**src/rtl/spi_txn_arbiter.sv**
```systemverilog
// spi_txn_arbiter: shares one 48-bit SPI master between two requesters.
// Round-robin grant, one-cycle start pulse, level-done completion detection,
// watchdog abort and a guard gap between frames.
//
// Request/ack handshake: a requester raises reqN_i with its frame, divider
// and bit order stable, and holds them until ackN_o. ackN_o is high for
// exactly one cycle per granted transaction, and rdata_o/err_o are valid in
// that cycle. Dropping reqN_i after the grant does not cancel the transaction.
module spi_txn_arbiter #(
  parameter int TIMEOUT    = 4096,
  parameter int GAP_CYCLES = 8,
  parameter int TO_W       = 13
) (
  input  logic        spi_clk_i,
  input  logic        spi_rst_i,
  input  logic        req0_i,
  input  logic [47:0] req0_data_i,
  input  logic [1:0]  req0_div_i,
  input  logic        req0_fbo_i,
  input  logic        req1_i,
  input  logic [47:0] req1_data_i,
  input  logic [1:0]  req1_div_i,
  input  logic        req1_fbo_i,
  output logic        ack0_o,
  output logic        ack1_o,
  output logic [47:0] rdata_o,
  output logic        err_o,
  output logic        busy_o,
  output logic        m_start_o,
  output logic [47:0] m_data_o,
  output logic [1:0]  m_div_o,
  output logic        m_fbo_o,
  input  logic        m_done_i,
  input  logic [47:0] m_rdata_i,
  output logic [2:0]  state_dbg_o
);

  typedef enum logic [2:0] {
    S_IDLE    = 3'd0,
    S_ISSUE   = 3'd1,
    S_WAIT    = 3'd2,
    S_CAPTURE = 3'd3,
    S_GAP     = 3'd4
  } state_t;

  localparam int GAP_W = $clog2(GAP_CYCLES + 1);

  state_t           r_state;
  state_t           w_next;
  logic [TO_W-1:0]  r_to_cnt;
  logic [GAP_W-1:0] r_gap_cnt;
  logic             r_done_q;
  logic             r_last_grant;
  logic             r_grant_id;
  logic             w_req_any;
  logic             w_pick;
  logic             w_rise;
  logic             w_timeout;
  logic             w_gap_end;

  assign w_req_any   = req0_i | req1_i;
  // With both requesting, the one that did not win last time goes next.
  assign w_pick      = (req0_i & req1_i) ? ~r_last_grant : req1_i;
  assign w_rise      = m_done_i & ~r_done_q;
  assign w_timeout   = (r_to_cnt == TO_W'(TIMEOUT));
  assign w_gap_end   = (r_gap_cnt == GAP_W'(GAP_CYCLES - 1));
  assign state_dbg_o = r_state;

  // State register.
  always_ff @(posedge spi_clk_i or negedge spi_rst_i) begin
    if (!spi_rst_i) r_state <= S_IDLE;
    else            r_state <= w_next;
  end

  // Next-state and state-decoded outputs.
  always_comb begin
    w_next    = r_state;
    m_start_o = 1'b0;
    busy_o    = 1'b1;
    ack0_o    = 1'b0;
    ack1_o    = 1'b0;
    case (r_state)
      S_IDLE: begin
        busy_o = 1'b0;
        if (w_req_any) w_next = S_ISSUE;
      end
      S_ISSUE: begin
        m_start_o = 1'b1;
        w_next    = S_WAIT;
      end
      S_WAIT: begin
        if (w_rise || w_timeout) w_next = S_CAPTURE;
      end
      S_CAPTURE: begin
        ack0_o = ~r_grant_id;
        ack1_o = r_grant_id;
        w_next = S_GAP;
      end
      S_GAP: begin
        if (w_gap_end) w_next = S_IDLE;
      end
      default: w_next = S_IDLE;
    endcase
  end

  // Grant latching, watchdog, done-edge tracking, result capture and gap count.
  always_ff @(posedge spi_clk_i or negedge spi_rst_i) begin
    if (!spi_rst_i) begin
      m_data_o     <= '0;
      m_div_o      <= '0;
      m_fbo_o      <= 1'b0;
      rdata_o      <= '0;
      err_o        <= 1'b0;
      r_to_cnt     <= '0;
      r_gap_cnt    <= '0;
      r_done_q     <= 1'b0;
      r_last_grant <= 1'b1;
      r_grant_id   <= 1'b0;
    end else begin
      case (r_state)
        S_IDLE: begin
          if (w_req_any) begin
            r_grant_id <= w_pick;
            m_data_o   <= w_pick ? req1_data_i : req0_data_i;
            m_div_o    <= w_pick ? req1_div_i  : req0_div_i;
            m_fbo_o    <= w_pick ? req1_fbo_i  : req0_fbo_i;
            err_o      <= 1'b0;
          end
        end
        S_ISSUE: begin
          r_to_cnt <= '0;
          // Preset so a done level left over from the previous frame cannot
          // look like a rise; a low must be seen in WAIT first.
          r_done_q <= 1'b1;
        end
        S_WAIT: begin
          r_done_q <= m_done_i;
          r_to_cnt <= r_to_cnt + TO_W'(1);
          if (w_rise) begin
            rdata_o <= m_rdata_i;
            err_o   <= 1'b0;
          end else if (w_timeout) begin
            rdata_o <= '1;
            err_o   <= 1'b1;
          end
        end
        S_CAPTURE: begin
          r_last_grant <= r_grant_id;
          r_gap_cnt    <= '0;
        end
        S_GAP: begin
          r_gap_cnt <= r_gap_cnt + GAP_W'(1);
        end
        default: ;
      endcase
    end
  end

endmodule

```
**config.mk**
```make
export PLATFORM = asap7
export DESIGN_NAME = spi_txn_arbiter
export DESIGN_NICKNAME = d
export VERILOG_FILES = /design/src/rtl/spi_txn_arbiter.sv
export SDC_FILE = /design/constraint.sdc
export NUM_CORES = 1
export LEC_CHECK = 0
export BUFFER_PORTS_ARGS = -buffer_cell BUFx4_ASAP7_75t_R
export CORE_MARGIN = 1.5
export CORE_UTILIZATION = 40
export CORNER = TC
export DETAILED_ROUTE_END_ITERATION = 7
export GPL_TIMING_DRIVEN = 0
export PLACE_DENSITY = 0.67
export SYNTH_ARGS = -nofsm -noshare
export SYNTH_HDL_FRONTEND = slang
export SYNTH_SLANG_ARGS = --single-unit
```
**constraint.sdc**
```tcl
# times in ps, capacitances in fF
create_clock -name spi_clk_i -period 260 [get_ports spi_clk_i]
set_input_delay 13 -clock spi_clk_i [delete_from_list [all_inputs] [get_ports spi_clk_i]]
set_output_delay 13 -clock spi_clk_i [all_outputs]
set_load 2 [all_outputs]
```
==> results of run 1 <==
worst max-delay path, cell delays in order, from the launching register on:
cell         delay (ps)
DFFASRHQNx1          68
INVx2                17
BUFx6f               21
BUFx4f               18
AND3x1               24
AO31x2               31
BUFx6f               24
BUFx12f              20
OA22x2               23
cell type report:
| class | count | area (µm²) | share of cell area |
|---|---|---|---|
| clock inverters | 14 | 1.63 | 0.0102 |
| flip-flops and latches | 123 | 46.6 | 0.292 |
| plain buffers | 48 | 4.84 | 0.0303 |
| clock buffers | 18 | 3.44 | 0.0215 |
| inverters | 119 | 5.35 | 0.0335 |
| well taps | 112 | 3.27 | 0.0204 |
| repair buffers | 546 | 48.8 | 0.305 |
| multi-input cells | 297 | 40.4 | 0.253 |
| tie cells | 123 | 5.38 | 0.0337 |
Yosys cell counts:
cell type	instances	area share
XOR2x2	1	0.0017
OAI22x1	2	0.0030
NAND2x1	8	0.0073
AO21x1	12	0.011
OA22x2	48	0.073
BUFx4f	1	0.0012
INVx2	2	0.0012
AND3x1	10	0.0091
INVx1	117	0.053
XNOR2x2	1	0.0017
OA211x2	54	0.066
AO32x1	3	0.0036
AOI21x1	1	0.0012
BUFx2	42	0.032
AO21x2	1	0.0011
OR4x1	5	0.0053
AO31x2	1	0.0024
OAI21x1	8	0.0097
BUFx3	5	0.0046
AOI211x1	1	0.0018
OA21x2	56	0.060
AOI22x1	1	0.0015
OR5x1	2	0.0024
OR2x2	2	0.0018
TIEHIx1	1	0.00046
OR3x1	7	0.0064
NOR2x1	3	0.0027
DFFASRHQNx1	123	0.49
AO211x2	51	0.12
AND4x1	6	0.0064
AND2x2	8	0.0073
AND2x4	2	0.0030
BUFx6f	2	0.0030
AO221x1	1	0.0015
OA31x2	2	0.0046
cell families (layout without fill, tap and decap cells):
kind of cell,count (synthesis),count (layout),share of synthesized area
other,1,123,0.000456
xor gates and xnor gates,2,2,0.00334
AOI/OAI and AO/OA,242,242,0.363
DFF,123,123,0.486
and+or+nand+nor,53,53,0.0518
buffers and inverters,169,745,0.0952
cell usage in the layout, fill, tap and decap left out, drive strengths merged, types with 3 or more instances in the layout:
cell / instances
AO211: 51
OR3: 7
OAI21: 8
OA21: 56
DFFASRHQN: 123
OA22: 48
AND4: 6
AND2: 10
NOR2: 3
OA211: 54
AO21: 13
INV: 132
OR4: 5
AND3: 10
BUF: 612
NAND2: 8
TIEHI: 123
AO32: 3
metal layers:
metal,track usage,part of all wire
M2,0.208,0.34
M4,0.0335,0.10
M7,0,0
M6,0,0
M5,0.0510,0.078
M3,0.189,0.48
metrics by stage:
step | power (mW) | std cells
floorplan | 2.13 | 712
global placement | 2.76 | 1084
detailed placement | 2.77 | 1084
CTS | 3.47 | 1363
global route | 3.62 | 1400
finish | 3.50 | 1400
worst max-delay path by stage:
stage | startpoint | end | slack [ps] | cells past startpoint
after floorplan | r_to_cnt[1] | r_to_cnt[10] | -8 | 5
after global placement | state_dbg_o[0] | rdata_o[32] | -23 | 7
after detailed placement | state_dbg_o[0] | rdata_o[28] | -25 | 7
after CTS | state_dbg_o[1] | m_start_o | -14 | 6
after global routing | state_dbg_o[1] | rdata_o[36] | -16 | 8
final | state_dbg_o[1] | rdata_o[36] | -12 | 8
state kept, by name (all words and copies together) (netlist names):
| signal | flops |
|---|---|
| m_data_o | 48 |
| state_dbg_o | 3 |
| r_grant_id | 1 |
| m_fbo_o | 1 |
| r_last_grant | 1 |
| r_done_q | 1 |
| m_div_o | 2 |
| err_o | 1 |
| r_gap_cnt | 4 |
| rdata_o | 48 |
| r_to_cnt | 13 |
what timing repair did:
| action | CTS | global route |
|---|---|---|
| resized for setup | 38 | 26 |
| gates cloned | 0 | 1 |
| setup buffers | 19 | 7 |
| setup endpoints to repair | 98 | 98 |
| hold endpoints to repair | 110 | 49 |
| hold buffers | 228 | 29 |
| pin swaps | 7 | 10 |
power by group:
part | switching [mW] | internal (mW) | leakage (nW)
clock network | 0.270 | 0.304 | 6.86
registers | 0.0850 | 0.934 | 21.9
logic | 0.849 | 1.05 | 101
==> impl_metrics.toml, run 1 <==
[place]
place_ws_ps = -24.8
portBuffers = 260
place_area_um2 = 131
gp_congestion = 0.546
dp.final_hpwl_mm = 1.98

[outcome]
violations = "setup timing"
status = "finished, violations left"

[hold_path]
hp-class = "input port to flop"
hold-path-cell-count = 4
whs_endpoint = "m_data_o[34]"
hold_start = "req1_data_i[34]"

[final_layout]
final_area_um2 = 160
fin_nets = 1430
fill_cells = 1118
fin_util = 0.684
diodes = 0
drive_above_1_share = 0.670
areaGrowthSynthToFinish_pct = 66.4

[route]
via_per_inst = 6.27
wirelength_mm = 2.92
ant_nets = 0
wl_m4_um = 295
wire_per_inst_um = 2.09
num_vias = 8780
drtIter0Drc = 175
wl_m2_mm = 1.00
m3_length_mm = 1.40
drc = 0
dr.pass1.iters = 4

[global_routing]
grt_pass1_vias = 8140
grt_overflow = 0
grt_pass1_wl_mm = 4.25
grt_usage = 0.0975
grt_max_degree = 124

[logic_synthesis]
syn_inst = 590
synth_cell_types = 35
synth_warnings = 1
syn_area_per_cell_um2 = 0.163
ys_seq_area_frac = 0.486
synth_area_um2 = 96.0
ys_ff_latch = 123

[clock_tree]
path_clk_slew_ps = 17
cts_buffers = 17
cts_tree = "done"
cts-root-buf = "BUFx4"
clk_latency_ps = 84
cts.sinks = 123
cts_buffer_depth = 2
h-tree-depth = 4

[timing]
tightest_slew_ps = 102
hold_violations = 0
tns_ps = -293
finalCritPeriodShare = 1.05
max_freq_ghz = 3.68
skew_ps = 5.86
finalWorstSetupSlack_ps = -12.0
hold_ws_ps = 4.98
max_slew_margin = 0.682
slew_violations = 0
setup_viol = 49
rsz0062_at_grt = "yes"
period_needed_ps = 272

[critical_path]
reg2reg_to = "rdata_o[36]"
crit_type = "flop to flop"
start_kind = "flop"
path_max_fanout = 10
reg2reg_setup_slack_ps = -12
end_kind = "flop"
crit_arrival_ps = 335
worstRegToRegCells = 8
cp.required_ps = 323
rr_startpoint = "state_dbg_o[1]"

[pwr]
irDropWorstVdd_mv = 7.40
powerDensity_nw_per_um2 = 21900
leakage_nw = 129

[flow_run]
cap_violations = 0

[floorplan]
die_area_um2 = 342
ios = 262
initial_utilization = 0.411
rows = 56
die_y_um = 18.5
core_area_um2 = 234
die_x_um = 18.5
Power figures use the tool's default switching activity.
==> run 2: changes to the inputs <==
Settings changed: CELL_PAD_IN_SITES_DETAIL_PLACEMENT set to 0, CELL_PAD_IN_SITES_GLOBAL_PLACEMENT set to 2, CORE_UTILIZATION 40 to 30, PLACE_DENSITY 0.67 to 0.75.
==> run 2 against run 1 <==
Net effect:
- the run still ends with setup timing unresolved
- sequential share of layout area decreased by 0.11 points
- combinational power about the same
- critical path depth unchanged
- critical endpoint is now rdata_o[27]
- setup slack improved by 1.1 ps
- final cell count increased by 1.1%
- critical path type unchanged
- register-to-register slack about the same
==> impl_metrics.toml, run 2 (synthesis gave the netlist of run 1 again) <==
[clock_tree]
cts_buffers = 17
path_clk_slew_ps = 16
cts_buffer_depth = 2
cts.sinks = 123
h-tree-depth = 4
clk_latency_ps = 84
cts-root-buf = "BUFx4"
cts_tree = "done"

[global_routing]
grt_overflow = 0
grt_pass1_vias = 8291
grt_usage = 0.0811
grt_max_degree = 124
grt_pass1_wl_mm = 4.44

[final_layout]
diodes = 0
mostFrequentLayoutCell = "BUFx2"
fin_nets = 1429
fill_cells = 1696
areaGrowthSynthToFinish_pct = 67.0
final_cell_count_no_fill = 1416
layout_common_cells = "BUFx2, BUFx4, DFFASRHQNx1, TIEHIx1, INVx1"
drive_above_1_share = 0.670
largestRegisters = "m_data_o: 48 flops, rdata_o: 48 flops, r_to_cnt: 13 flops"

[timing]
finalWorstSetupSlack_ps = -10.9
hold_ws_ps = 4.51
tightest_slew_ps = 162
skew_ps = 5.97
finalCritPeriodShare = 1.04
hold_violations = 0
rsz0062_at_grt = "yes"
setup_viol = 22
slew_violations = 0
max_slew_margin = 0.494
max_freq_ghz = 3.69
period_needed_ps = 271

[floorplan]
die_y_um = 20.9
die_x_um = 20.9
initial_utilization = 0.306
die_area_um2 = 436
ios = 262
core_area_um2 = 314
rows = 65

[route]
num_vias = 8768
wl_m4_um = 265
wirelength_mm = 3.02
wl_m2_mm = 1.09
drtIter0Drc = 137
wire_per_inst_um = 2.13
m3_length_mm = 1.40
via_per_inst = 6.19
dr.pass1.iters = 4
ant_nets = 0
drc = 0

[critical_path]
path_max_fanout = 10
rr_startpoint = "state_dbg_o[1]"
crit_arrival_ps = 335
reg2reg_to = "rdata_o[27]"
crit_cells = 8
reg2reg_setup_slack_ps = -11
path_cells = "INVx2 > BUFx6f > BUFx6f > AND3x1 > AO31x2 > BUFx6f > BUFx12f > OA22x2"
cp.required_ps = 324
crit_path_frequent_cell = "BUFx6f"
path_delay_family = "buffers and inverters"
critPathBufInv = 5
end_kind = "flop"
worstRegToRegCells = 8
start_kind = "flop"
crit_type = "flop to flop"
crit_slowest_cell = "DFFASRHQNx1"
max_stage_delay_ps = 69

[place]
placedCellCount = 1102
dp.final_hpwl_mm = 2.14
portBuffers = 260
gp_congestion = 0.560

[hold_path]
hp-class = "input port to asynchronous set/reset pin"

[pwr]
irDropWorstVdd_mv = 6.00
powerDensity_nw_per_um2 = 21800
leakage_nw = 130

[flow_run]
cap_violations = 0

[outcome]
status = "finished, violations left"
violations = "setup timing"
run 2: stage by stage:
stage | total power, mW | setup TNS [ps] | util | instance area [µm²] | setup WS [ps]
after floorplan | 2.13 | -10.0 | - | 101 | -8.21
after global placement | 2.78 | -1395 | 0.420 | 132 | -27.0
after detailed placement | 2.78 | -1461 | 0.420 | 132 | -25.5
after CTS | 3.48 | -280 | 0.497 | 156 | -14.7
after global routing | 3.62 | -384 | 0.511 | 160 | -18.8
final | 3.49 | -200 | 0.511 | 160 | -10.9
run 2: worst max-delay path by stage:
stage	startpoint	end	slack, ps
floorplan	r_to_cnt[1]	r_to_cnt[10]	-8
global placement	state_dbg_o[0]	rdata_o[34]	-27
detailed placement	state_dbg_o[0]	rdata_o[25]	-26
CTS	state_dbg_o[1]	m_start_o	-15
global route	state_dbg_o[2]	ack1_o	-19
finish	state_dbg_o[1]	rdata_o[27]	-11
run 2: layer usage:
metal  vias to the layer above  track usage  part of all wire
M4                         200       0.0323             0.088
M6                           0            0                 0
M1                        3310            -                 -
M2                        4755        0.164              0.36
M7                           -            0                 0
M3                         501        0.159              0.46
M5                           2       0.0429             0.085
run 2: repair_timing:
action                     CTS  global route
resized for setup           48            28
setup endpoints to repair  107           114
setup buffers               13            14
hold endpoints to repair   129            53
hold buffers               230            25
gates cloned                 1             1
pin swaps                    9            16
run 2: final cells by class:
cell class	instances	area (µm²)	share of cell area
timing repair buffer	545	48.9	0.305
tap	130	3.79	0.0236
tie	123	5.38	0.0336
inverter	119	5.37	0.0335
multi-input combinational	297	40.5	0.253
buffer	48	5.04	0.0315
clock inverter	10	0.816	0.00509
sequential	123	46.6	0.291
clock buffer	21	3.89	0.0243
run 2: worst min-delay path, cell delays in order:
cell and delay (ps):
BUFx2 13, BUFx2 16, BUFx2 16, BUFx4 28, BUFx24 30
run 2: report_power, final:
group	switching (mW)	leakage (nW)	internal, mW
logic	0.846	102	1.06
registers	0.0835	21.9	0.934
clock network	0.246	6.63	0.321
==> run 3: changes to the inputs <==
Settings changed: CAP_MARGIN set to 15, HOLD_SLACK_MARGIN set to 12.0.
==> run 3 against run 2 <==
Net effect:
- the flow still finishes with violations (setup timing)
- clock-buffer cell count is the same
- clock skew about the same
- global-route usage barely moved
- clock power about the same
- critical path depth did not move
- combinational power rose by 3%
- critical path type unchanged
- critical endpoint unchanged
- largest cell class unchanged
==> impl_metrics.toml, run 3 (synthesis gave the netlist of run 1 again) <==
[place]
dp.final_hpwl_mm = 2.14
portBuffers = 260
place_area_um2 = 132
gp_congestion = 0.560

[global_routing]
grt_overflow = 0
grt_usage = 0.0812
grt_pass1_vias = 8265
grt_pass1_wl_mm = 4.44
grt_max_degree = 114

[clock_tree]
cts_buffers = 17
clk_latency_ps = 85
cts-root-buf = "BUFx4"
cts_tree = "done"
h-tree-depth = 4
path_clk_slew_ps = 16
cts.sinks = 123
cts_buffer_depth = 2

[timing]
finalWorstSetupSlack_ps = -11.7
skew_ps = 5.94
max_slew_margin = 0.753
tightest_slew_ps = 79.1
tns_ps = -217
period_needed_ps = 272
finalCritPeriodShare = 1.04
setup_viol = 22
rsz0062_at_grt = "yes"
max_freq_ghz = 3.68
hold_ws_ps = 18.7
hold_violations = 0
slew_violations = 0

[route]
dr.pass1.iters = 4
num_vias = 9412
wire_per_inst_um = 2.05
via_per_inst = 6.00
ant_nets = 0
wirelength_mm = 3.21
drtIter0Drc = 170
drc = 0

[floorplan]
rows = 65
die_x_um = 20.9
die_area_um2 = 436
die_y_um = 20.9
ios = 262
initial_utilization = 0.306
core_area_um2 = 314

[critical_path]
start_kind = "flop"
cp.required_ps = 325
path_max_fanout = 10
crit_slowest_cell = "DFFASRHQNx1"
critPathBufInv = 5
path_delay_family = "buffers and inverters"
crit_path_frequent_cell = "BUFx6f"
crit_arrival_ps = 336
crit_type = "flop to flop"
path_cells = "INVx2 > BUFx6f > BUFx6f > AND3x1 > AO31x2 > BUFx6f > BUFx12f > OA22x2"
max_stage_delay_ps = 69
end_kind = "flop"

[final_layout]
fin_nets = 1581
final_area_um2 = 171
drive_above_1_share = 0.705
diodes = 0
fin_util = 0.547
layout_common_cells = "BUFx2, BUFx4, DFFASRHQNx1, TIEHIx1, INVx1"
areaGrowthSynthToFinish_pct = 78.6
mostFrequentLayoutCell = "BUFx2"
largestRegisters = "m_data_o: 48 flops, rdata_o: 48 flops, r_to_cnt: 13 flops"

[pwr]
irDropWorstVdd_mv = 5.46
power_mw = 3.54
leakage_nw = 141
powerDensity_nw_per_um2 = 20700

[outcome]
violations = "setup timing"
status = "finished, violations left"

[flow_run]
cap_violations = 0

[hold_path]
hp-class = "input port to asynchronous set/reset pin"
==> run 3: cell types whose count changed in the layout (fill, tap and decap cells not counted) <==
cell / delta
BUFx2: +152
==> run 3: final timing paths <==
check / start / slack (ps) / end / cells past startpoint
max in group asynchronous: spi_rst_i / 144 / rdata_o[9] / 7
min in group spi_clk_i: req1_data_i[38] / 22 / m_data_o[38] / 5
hold reg to reg: r_grant_id / 63 / r_grant_id / 1
setup reg to reg: state_dbg_o[1] / -12 / rdata_o[27] / 8
setup / recovery: state_dbg_o[1] / -12 / rdata_o[27] / 8
hold / removal: spi_rst_i / 19 / m_data_o[30] / 6
==> run 3: timing repair <==
item                                    in CTS  in global routing
hold buffers                               230                177
setup buffers                               13                 14
pin swaps                                    9                 16
hold endpoints to repair                   179                107
gates resized for setup                     48                 28
cloned                                       1                  1
endpoints found under the setup margin     107                114
==> run 3: routing by layer <==
layer	track usage	routed length, µm	up-vias
M1	-	-	3614
M2	0.165	1140	5075
M3	0.159	1560	515
M4	0.0314	257	208
M5	0.0441	245	0
M6	0	0	0
M7	0	0	-
==> run 3: worst register-to-register path, stage by stage, from the launching register on <==
cell and delay [ps]:
DFFASRHQNx1 69, INVx2 16, BUFx6f 20, BUFx6f 17, AND3x1 24, AO31x2 34
BUFx6f 26, BUFx12f 23, OA22x2 24
==> run 3: per-stage QoR <==
step	setup WS [ps]	cells
after CTS	-14.7	1377
after global placement	-27.0	1102
after floorplan	-8.21	712
after global routing	-19.6	1568
after detailed placement	-25.5	1102
final	-11.7	1568
==> run 3: layout make-up <==
cell class	instances	area, µm²
Tie cell	123	5.38
Clock buffer	21	3.89
Sequential cell	123	46.6
Timing Repair Buffer	697	60.0
Clock inverter	10	0.816
Inverter	119	5.37
Multi-Input combinational cell	297	40.5
Fill cell	1632	142
Tap cell	130	3.79
Buffer	48	5.04
==> run 3: where the power goes <==
group	internal [mW]	switching [mW]	leakage, nW
clock network	0.321	0.246	6.63
logic	1.09	0.864	112
registers	0.934	0.0852	21.9
